## src/rtl/fifo_arb_pkg.sv

```systemverilog
// fifo_arb_pkg: shared types and defaults for the FIFO write arbiter.
package fifo_arb_pkg;
  typedef enum logic {IDLE, BURST} state_t;
  localparam int DW_DEF = 4;
  localparam int DEPTH_DEF = 8;
  function automatic int occ_w(input int depth);
    return $clog2(depth + 1);
  endfunction
  localparam int OCC_W = occ_w(DEPTH_DEF);
endpackage

```

## src/rtl/rr_pick.sv

```systemverilog
// rr_pick: first set request at or after ptr, wrapping modulo N.
module rr_pick #(
  parameter int N = 4,
  parameter int IW = $clog2(N)
) (
  input  logic [N-1:0]  req,
  input  logic [IW-1:0] ptr,
  output logic [N-1:0]  onehot,
  output logic [IW-1:0] idx
);
  logic [IW-1:0] j;
  // Scan from the farthest offset down so the nearest one wins.
  always_comb begin
    onehot = '0;
    idx = '0;
    j = '0;
    for (int k = N - 1; k >= 0; k--) begin
      j = IW'((int'(ptr) + k) % N);
      if (req[j]) begin
        onehot = N'(1) << j;
        idx = j;
      end
    end
  end
endmodule

```

## src/rtl/fifo_write_arbiter.sv

```systemverilog
// fifo_write_arbiter: round-robin burst arbiter for a FIFO write port with credit tracking.
module fifo_write_arbiter
  import fifo_arb_pkg::*;
#(
  parameter int NREQ = 4,
  parameter int DW = DW_DEF,
  parameter int DEPTH = DEPTH_DEF,
  parameter int MAX_BURST = 4
) (
  input  logic                         clk,
  input  logic                         rst,
  input  logic [NREQ-1:0]              req_valid,
  input  logic [NREQ*DW-1:0]           req_data,
  output logic [NREQ-1:0]              req_ready,
  output logic [NREQ-1:0]              grant,
  output logic                         fifo_wr_en,
  output logic [DW-1:0]                fifo_wr_data,
  input  logic                         fifo_rd_en,
  input  logic                         fifo_empty,
  output logic [$clog2(DEPTH+1)-1:0]   occupancy,
  output logic                         busy
);
  localparam int OW = occ_w(DEPTH);
  localparam int PW = $clog2(NREQ);
  localparam int BW = $clog2(MAX_BURST + 1);
  state_t state, state_n;
  logic [NREQ-1:0] grant_n, pick_oh;
  logic [PW-1:0] owner, owner_n, rr_ptr, rr_ptr_n, pick_idx;
  logic [BW-1:0] beat_cnt, beat_cnt_n;
  logic [OW-1:0] occ_n;
  logic [DW-1:0] owner_data;
  logic hs, rd, room;
  rr_pick #(.N(NREQ)) u_pick (
    .req(req_valid),
    .ptr(rr_ptr),
    .onehot(pick_oh),
    .idx(pick_idx)
  );
  // Credits are taken at accept time, so the write latency cannot overrun the FIFO.
  assign room = occupancy < OW'(DEPTH);
  assign req_ready = (state == BURST && room) ? grant : '0;
  assign hs = |(req_valid & req_ready);
  assign rd = fifo_rd_en & ~fifo_empty;
  assign owner_data = req_data[owner*DW +: DW];
  assign busy = state == BURST;
  always_comb begin
    state_n = state;
    grant_n = grant;
    owner_n = owner;
    rr_ptr_n = rr_ptr;
    beat_cnt_n = beat_cnt;
    occ_n = (hs && !rd) ? occupancy + 1'b1 : (!hs && rd) ? occupancy - 1'b1 : occupancy;
    if (state == IDLE) begin
      if (|req_valid) begin
        state_n = BURST;
        grant_n = pick_oh;
        owner_n = pick_idx;
        beat_cnt_n = '0;
      end
    end else if (!req_valid[owner] || (hs && beat_cnt == BW'(MAX_BURST - 1))) begin
      state_n = IDLE;
      grant_n = '0;
      rr_ptr_n = (owner == PW'(NREQ - 1)) ? '0 : owner + 1'b1;
    end else if (hs) begin
      beat_cnt_n = beat_cnt + 1'b1;
    end
  end
  always_ff @(posedge clk) begin
    if (rst) begin
      state <= IDLE;
      grant <= '0;
      owner <= '0;
      rr_ptr <= '0;
      beat_cnt <= '0;
      occupancy <= '0;
      fifo_wr_en <= 1'b0;
      fifo_wr_data <= '0;
    end else begin
      state <= state_n;
      grant <= grant_n;
      owner <= owner_n;
      rr_ptr <= rr_ptr_n;
      beat_cnt <= beat_cnt_n;
      occupancy <= occ_n;
      fifo_wr_en <= hs;
      if (hs) fifo_wr_data <= owner_data;
    end
  end
endmodule

```

## config.mk

```make
export PLATFORM = ihp-sg13g2
export DESIGN_NAME = fifo_write_arbiter
export DESIGN_NICKNAME = d
export VERILOG_FILES = /design/src/rtl/fifo_arb_pkg.sv /design/src/rtl/rr_pick.sv /design/src/rtl/fifo_write_arbiter.sv
export SDC_FILE = /design/constraint.sdc
export NUM_CORES = 1
export LEC_CHECK = 0
export BUFFER_PORTS_ARGS = -buffer_cell sg13g2_buf_2
export CAP_MARGIN = 20
export CORE_UTILIZATION = 54
export DETAILED_ROUTE_END_ITERATION = 10
export GPL_TIMING_DRIVEN = 0
export HOLD_SLACK_MARGIN = 0.05
export PLACE_DENSITY = 0.82
export SLEW_MARGIN = 10
export SYNTH_ARGS = -nofsm -noshare
export SYNTH_HDL_FRONTEND = slang
export SYNTH_HIERARCHICAL = 1
export SYNTH_SLANG_ARGS = --single-unit
```

## constraint.sdc

```tcl
create_clock -name clk -period 1.4 [get_ports clk]
set_input_delay 0.28 -clock clk [delete_from_list [all_inputs] [get_ports clk]]
set_output_delay 0.28 -clock clk [all_outputs]
set_load 0.01 [all_outputs]
```

==> impl_metrics.csv, run 1 <==
group,metric,value,unit
logic_synthesis,yosysSeqAreaShare,40.6,%
timing,period_share,92.3,%
logic_synthesis,yosys_register_bits,21,
grt,grt_antenna_before_repair,0,
critical_path,cp_cell_instances,"buf_2 > buf_1 > a22oi_1 > a21o_1 > buf_8 > buf_2 > mux2_1 > xor2_1 > nor2_1",
final_layout,fraction_of_final_layout_cells_sized_beyond_drive_strength_1,24.0,%
critical_path,worstPathArrival,1.37,ns
logic_synthesis,ys.flop_type,"dfrbpq_1",
timing,fin_setup_tns,0,ns
clock_network,clockRootBuffer,"buf_2",
floorplanning,initial_cell_density_of_the_core,57.9,%
route,drt-wirelength-per-cell,22.1,um
logic_synthesis,count_of_cell_types_in_the_netlist,31,
timing,number_of_max_fanout_violations_in_the_final_report,0,
critical_path,criticalPathCategory,"in -> reg",
floorplanning,ioPinCount,42,
logic_synthesis,synth_top_area_share,40.6,%
critical_path,end_kind,"flip-flop",
timing,fin_worst_skew,0.0162,ns
clock_network,tritoncts.num_buffers,5,
power_and_ir_drop,power.density,421,nW/um2
timing,slew_headroom,87.2,%
power_and_ir_drop,power.leakage,92.9,nW
final_layout,layout.cells.most_common,"buf_2",
placed_design,numPortBuffers,40,
clock_network,htreeDepth,2,
critical_path,start_kind,"input pin",
logic_synthesis,netlist_instances,156,
worst_hold_path,hold_class,"reg -> reg",
logic_synthesis,ys_top_cells_by_area,"dfrbpq_1, mux4_1, a21oi_1",
placed_design,post_dp_cell_area,3100,um2
route,drt-vias-per-instance,5.69,
floorplanning,die_height,104,um
floorplanning,tapCellCount,0,
grt,largest_net_degree_at_the_start_of_global_routing,9,
final_layout,finalInstanceArea,3170,um2
final_layout,area_growth_syn_to_layout,25.1,%
floorplanning,design.core.area,4380,um2
job,maxCapViolations,0,
route,drtIter0Drc,121,
route,drcViolationCount,0,
grt,first_pass_grt_wire_length,8140,um
final_layout,layout.core_utilization,72.5,%
logic_synthesis,synth_area_per_cell,16.3,um2
power_and_ir_drop,max-vdd-ir-drop,2.41,mV
final_layout,final_cell_mix,"buf_2, dfrbpq_1, tiehi",
grt,globalRoute.totalOverflow,0,
floorplanning,std_cell_rows,17,
clock_network,tritoncts,"built",
clock_network,hold_buffers,0,
clock_network,clock_path_buffers,2,
final_layout,finish.net_count,256,
route,route.antenna.remaining_nets,0,
timing,final_setup_fails,0,
timing,unrepaired_setup_endpoints_after_global_routing,"no",
run_status,outcome,"finished, final reports clean",
floorplanning,die-area,10700,um2
clock_network,numClockSinks,21,
timing,hold_viol_final,0,
logic_synthesis,netlist_area_before_placement,2540,um2
grt,grt_usage,6.85,%
critical_path,critical-path-max-stage-delay,0.19,ns
logic_synthesis,cell_accounting_for_the_most_synthesized_area,"dfrbpq_1",
critical_path,cpMaxStageDelayCell,"mux2_1",
route,totalWireLength,5150,um
placed_design,gp_congestion,0.546,
grt,first_global_vias,1287,
timing,slew_viol_final,0,
critical_path,worstPathRequired,1.48,ns
critical_path,path_common_cell,"buf_2",
clock_network,clk_pin_slew,0.06,ns
placed_design,dp_hpwl,4160,um
floorplanning,die-width,104,um
timing,tightest_slew,0.320,ns
timing,hold-worst-slack,0.301,ns
timing,fmaxAchievable,0.773,GHz
logic_synthesis,synth-warning-count,4,
route,vias,1325,
final_layout,antenna_cells,0,
timing,post-route-min-period,1.29,ns
clock_network,clock_latency,0.21,ns
critical_path,biggest_fanout_along_the_worst_timing_path,8,
placed_design,place.detailed.instances,224,
route,drtPass1Iterations,4,
final_layout,layoutNonFillerInstCount,233,
what timing repair did:
item / CTS / global route
gates resized for setup: 0 / 1
setup buffers: 0 / 1
endpoints found under the setup margin: 0 / 2
sequential cells by signal, indices dropped and copies added (netlist names):
| register | count |
|---|---|
| fifo_wr_data | 4 |
| grant | 4 |
| occupancy | 4 |
| beat_cnt | 3 |
| owner | 2 |
| rr_ptr | 2 |
| busy | 1 |
| fifo_wr_en | 1 |
worst max-delay path: cells and delay by family:
family                 cells  cell delay [ns]
multiplexers               1             0.19
AO/OA/AOI/OAI              2             0.35
AND/OR/NAND/NOR            1             0.05
buffers and inverters      4             0.40
XOR/XNOR                   1             0.10
cell families after synthesis:
logic type                count (synthesis)  synth area share (%)
AOI/OAI and AO/OA                        35                  14.5
xor gates and xnor gates                  4                  2.29
buffers and inverters                    15                  6.80
DFF                                      21                  40.6
muxes                                     9                  10.4
other                                     1                 0.286
and+or+nand+nor                          71                  25.2
cells in the mapped netlist (3+ instances only):
cell type	n
a221oi_1	5
nand3b_1	9
nor2_1	13
dfrbpq_1	21
xnor2_1	3
buf_1	3
inv_1	6
and2_1	7
nand3_1	4
nand2_1	15
a22oi_1	3
nand2b_1	7
o21ai_1	8
nor2b_1	5
a21oi_1	15
mux2_1	4
nor3_1	4
mux4_1	5
power by group:
group          switching [W]  internal (W)  total [W]
clock network       0.000140     0.0000780   0.000218
logic               0.000118      0.000128   0.000246
registers          0.0000231      0.000849   0.000872
total               0.000281       0.00106    0.00134
area by class of cell:
type	count	area, um2
Tie cell	21	152
Sequential cell	21	1030
Fill cell	208	1210
Clock inverter	3	16.3
Inverter	7	39.9
Clock buffer	5	45.4
Multi-Input combinational cell	119	1330
Buffer	8	132
Timing Repair Buffer	49	430
metal layers:
| metal | global-route usage [%] | wire (um) |
|---|---|---|
| Metal2 | 18.1 | 2730 |
| Metal3 | 10.2 | 2200 |
| Metal4 | 0.0911 | 218 |
| Metal5 | 0 | 0 |
metrics by stage:
step,setup WS (ns),power [W]
6_report,0.107,0.00134
5_1_grt,0.0526,0.00140
4_1_cts,0.00939,0.00134
3_3_place_gp,0.149,0.00112
2_1_floorplan,0.340,0.00105
3_5_place_dp,-0.197,0.00113
final timing paths:
check | depth (start not counted) | from | to | slack [ns]
max | 9 | req_valid[2] | occupancy[2]$_SDFFE_PP0P_ | 0.11
min | 2 | beat_cnt[2]$_SDFFE_PP0P_ | beat_cnt[2]$_SDFFE_PP0P_ | 0.30
max reg2reg | 7 | grant[1]$_SDFFE_PP0P_ | occupancy[2]$_SDFFE_PP0P_ | 0.18
min reg2reg | 2 | beat_cnt[2]$_SDFFE_PP0P_ | beat_cnt[2]$_SDFFE_PP0P_ | 0.30
Power figures use the tool's default switching activity.
==> run 2: changes to the inputs <==
--- a/config.mk
+++ b/config.mk
@@ -5,9 +5,11 @@
 export SDC_FILE = /design/constraint.sdc
 export NUM_CORES = 1
 export LEC_CHECK = 0
+export ABC_AREA = 1
 export BUFFER_PORTS_ARGS = -buffer_cell sg13g2_buf_2
 export CAP_MARGIN = 20
-export CORE_UTILIZATION = 54
+export CORE_ASPECT_RATIO = 1.4
+export CORE_UTILIZATION = 56
 export DETAILED_ROUTE_END_ITERATION = 10
 export GPL_TIMING_DRIVEN = 0
 export HOLD_SLACK_MARGIN = 0.05
==> run 2 against run 1 <==
- synthesized cell count increased by 55%
- die area rose by 12%
- sequential share of layout area fell by 5.2 points
- non-clock buffer count is 2 higher
- register-to-register slack lost 0.07 ns
- clock skew shrank 0.012 ns
- wire length rose by 18%
- clock-buffer cell count unchanged
- cell count rose by 38%
- setup slack better by 0.0039 ns
- clock power is 29% higher
- sequential power rose by 6.4%
- critical endpoint is now occupancy[3]$_SDFFE_PP0P_
- highest routed layer unchanged
==> impl_metrics.csv, run 2 <==
group,metric,value,unit
floorplanning,die_height,123,um
critical_path,timing.reg2reg.setup_slack,0.11,ns
grt,largest_net_degree_at_the_start_of_global_routing,9,
job,maxCapViolations,0,
timing,final_setup_fails,0,
route,drcViolationCount,0,
floorplanning,die-width,97.6,um
critical_path,start_kind,"flip-flop",
critical_path,critical-path-max-stage-delay,0.21,ns
critical_path,criticalPathCategory,"reg -> reg",
timing,slew_viol_final,0,
critical_path,biggest_fanout_along_the_worst_timing_path,8,
route,route.antenna.remaining_nets,0,
clock_network,clock_latency,0.19,ns
placed_design,post_dp_cell_area,3630,um2
timing,setup_slack,0.111,ns
floorplanning,design.core.area,5150,um2
critical_path,worst_path_dominant_cell_family,"simple AND/OR/NAND/NOR gates",
route,drtIter0Drc,108,
critical_path,regToRegStartpoint,"occupancy[3]$_SDFFE_PP0P_",
timing,post-route-min-period,1.29,ns
final_layout,multi_input_comb_area,1640,um2
timing,tightest_slew,0.187,ns
timing,fin_worst_skew,0.00399,ns
final_layout,n_fill_cell,269,
critical_path,cp_cell_instances,"inv_4 > nand2_2 > nor3_1 > nor2_1 > nand2_2 > buf_8 > buf_4 > a21oi_2 > a21oi_2 > nor2b_1 > nor2b_1 > nand2_1 > nand2_1 > nor2b_1",
placed_design,dp_hpwl,4940,um
clock_network,clock_path_buffers,2,
clock_network,numClockSinks,21,
logic_synthesis,synth_most_common_cell,"nand2_1",
route,drtPass1Iterations,4,
logic_synthesis,synth_area_per_cell,12.7,um2
critical_path,path_common_cell,"nor2b_1",
logic_synthesis,cell_accounting_for_the_most_synthesized_area,"dfrbpq_1",
clock_network,tritoncts.num_buffers,5,
worst_hold_path,hold_class,"in -> reg",
logic_synthesis,netlist_area_before_placement,3070,um2
logic_synthesis,count_of_cell_types_in_the_netlist,29,
final_layout,layout.area.seq,1040,um2
placed_design,gp_congestion,0.499,
final_layout,largest_regs,"fifo_wr_data x4, grant x4, occupancy x4",
timing,hold_viol_final,0,
timing,number_of_max_fanout_violations_in_the_final_report,0,
power_and_ir_drop,max-vdd-ir-drop,8.97,mV
timing,period_share,92.1,%
final_layout,antenna_cells,0,
route,drt-vias-per-instance,5.26,
run_status,outcome,"finished, final reports clean",
power_and_ir_drop,power.leakage,105,nW
critical_path,reg2regPathDepth,14,
timing,hold-worst-slack,0.227,ns
critical_path,cp.depth,14,
clock_network,clockRootBuffer,"buf_4",
grt,grt_antenna_before_repair,0,
clock_network,tritoncts,"built",
critical_path,critPathLaunch,"occupancy[3]$_SDFFE_PP0P_",
floorplanning,tapCellCount,0,
final_layout,final_cell_mix,"buf_2, nand2_1, inv_1",
floorplanning,ioPinCount,42,
critical_path,worst_setup_path_endpoint,"occupancy[3]$_SDFFE_PP0P_",
timing,slew_headroom,92.6,%
route,totalWireLength,6060,um
critical_path,cpMaxStageDelayCell,"dfrbpq_2",
clock_network,clk_pin_slew,0.04,ns
grt,grt_usage,7.24,%
logic_synthesis,synth_top_area_share,33.5,%
logic_synthesis,netlist_instances,242,
critical_path,worstPathRequired,1.48,ns
critical_path,end_kind,"flip-flop",
power_and_ir_drop,power.density,460,nW/um2
placed_design,place_worst_setup_slack,-0.139,ns
floorplanning,die-area,12000,um2
logic_synthesis,ys_top_cells_by_area,"dfrbpq_1, a21oi_1, nand2_1",
floorplanning,std_cell_rows,22,
logic_synthesis,synth-warning-count,4,
floorplanning,initial_cell_density_of_the_core,59.6,%
grt,first_pass_grt_wire_length,9650,um
route,drt-wirelength-per-cell,18.9,um
final_layout,finish.net_count,344,
final_layout,finalInstanceArea,3800,um2
critical_path,worstPathArrival,1.37,ns
critical_path,rr_endpoint,"occupancy[3]$_SDFFE_PP0P_",
logic_synthesis,synth_top_cells_by_count,"nand2_1, a21oi_1, inv_1, o21ai_1, dfrbpq_1",
final_layout,area_growth_syn_to_layout,24.0,%
logic_synthesis,yosysSeqAreaShare,33.5,%
final_layout,fraction_of_final_layout_cells_sized_beyond_drive_strength_1,31.5,%
placed_design,numPortBuffers,40,
logic_synthesis,ys.flop_type,"dfrbpq_1",
clock_network,htreeDepth,2,
grt,first_global_vias,1612,
grt,globalRoute.totalOverflow,0,
critical_path,cp.buffers_inverters,3,
timing,fmaxAchievable,0.776,GHz
final_layout,layout.cells.most_common,"buf_2",
logic_synthesis,yosys_register_bits,21,
timing,unrepaired_setup_endpoints_after_global_routing,"yes",
route,vias,1690,
[run 2: cell families after synthesis]
kind of cell,count (synthesis),synth area share (%)
buffers and inverters,45,13.4
XOR/XNOR,4,1.89
other,1,0.237
AO/OA/AOI/OAI,58,18.1
multiplexers,4,2.37
flip-flops,21,33.5
AND/OR/NAND/NOR,109,30.5
[run 2: metal layers]
layer   global-route usage (%)  share of wire, %  wire length (um)
Metal5                       0                 0                 0
Metal4                   0.237               7.5               454
Metal3                    9.07                34              2030
Metal2                    21.0                59              3570
[run 2: timing repair]
item / CTS / global route
pin swaps: 0 / 6
setup buffers: 0 / 4
gates resized for setup: 5 / 10
cloned: 0 / 0
setup endpoints to repair: 9 / 7
hold buffers: 0 / 0
[run 2: per-stage QoR]
step	instances	TNS, ns	utilization, %	power (W)
after floorplan	262	0	-	0.00131
after global placement	302	0	69.5	0.00143
after detailed placement	309	-0.660	70.4	0.00145
after CTS	317	0	72.4	0.00174
after global routing	321	-0.0171	73.9	0.00185
final	321	0	73.9	0.00175
[run 2: cell type report]
cell class / instances / area share, %
Tie cell: 21 / 4.01
Multi-Input combinational cell: 175 / 43.2
Inverter: 37 / 6.25
Timing Repair Buffer: 51 / 12.4
Sequential cell: 21 / 27.2
Clock inverter: 3 / 0.429
Buffer: 8 / 4.58
Clock buffer: 5 / 1.91
[run 2: report_power, final]
part,switching [W],internal [W]
Clock,0.000142,0.000138
Combinational,0.000306,0.000237
Sequential,0.0000321,0.000896
Total,0.000480,0.00127
[run 2: worst min-delay path by stage]
stage                                   from                        to  depth (start not counted)
global route                             rst           busy$_SDFF_PP0_                          2
CTS                                      rst           busy$_SDFF_PP0_                          2
finish                                   rst           busy$_SDFF_PP0_                          2
global placement       grant[0]$_SDFFE_PP0P_     grant[0]$_SDFFE_PP0P_                          2
floorplan           beat_cnt[1]$_SDFFE_PP0P_  beat_cnt[1]$_SDFFE_PP0P_                          2
detailed placement     grant[0]$_SDFFE_PP0P_     grant[0]$_SDFFE_PP0P_                          2
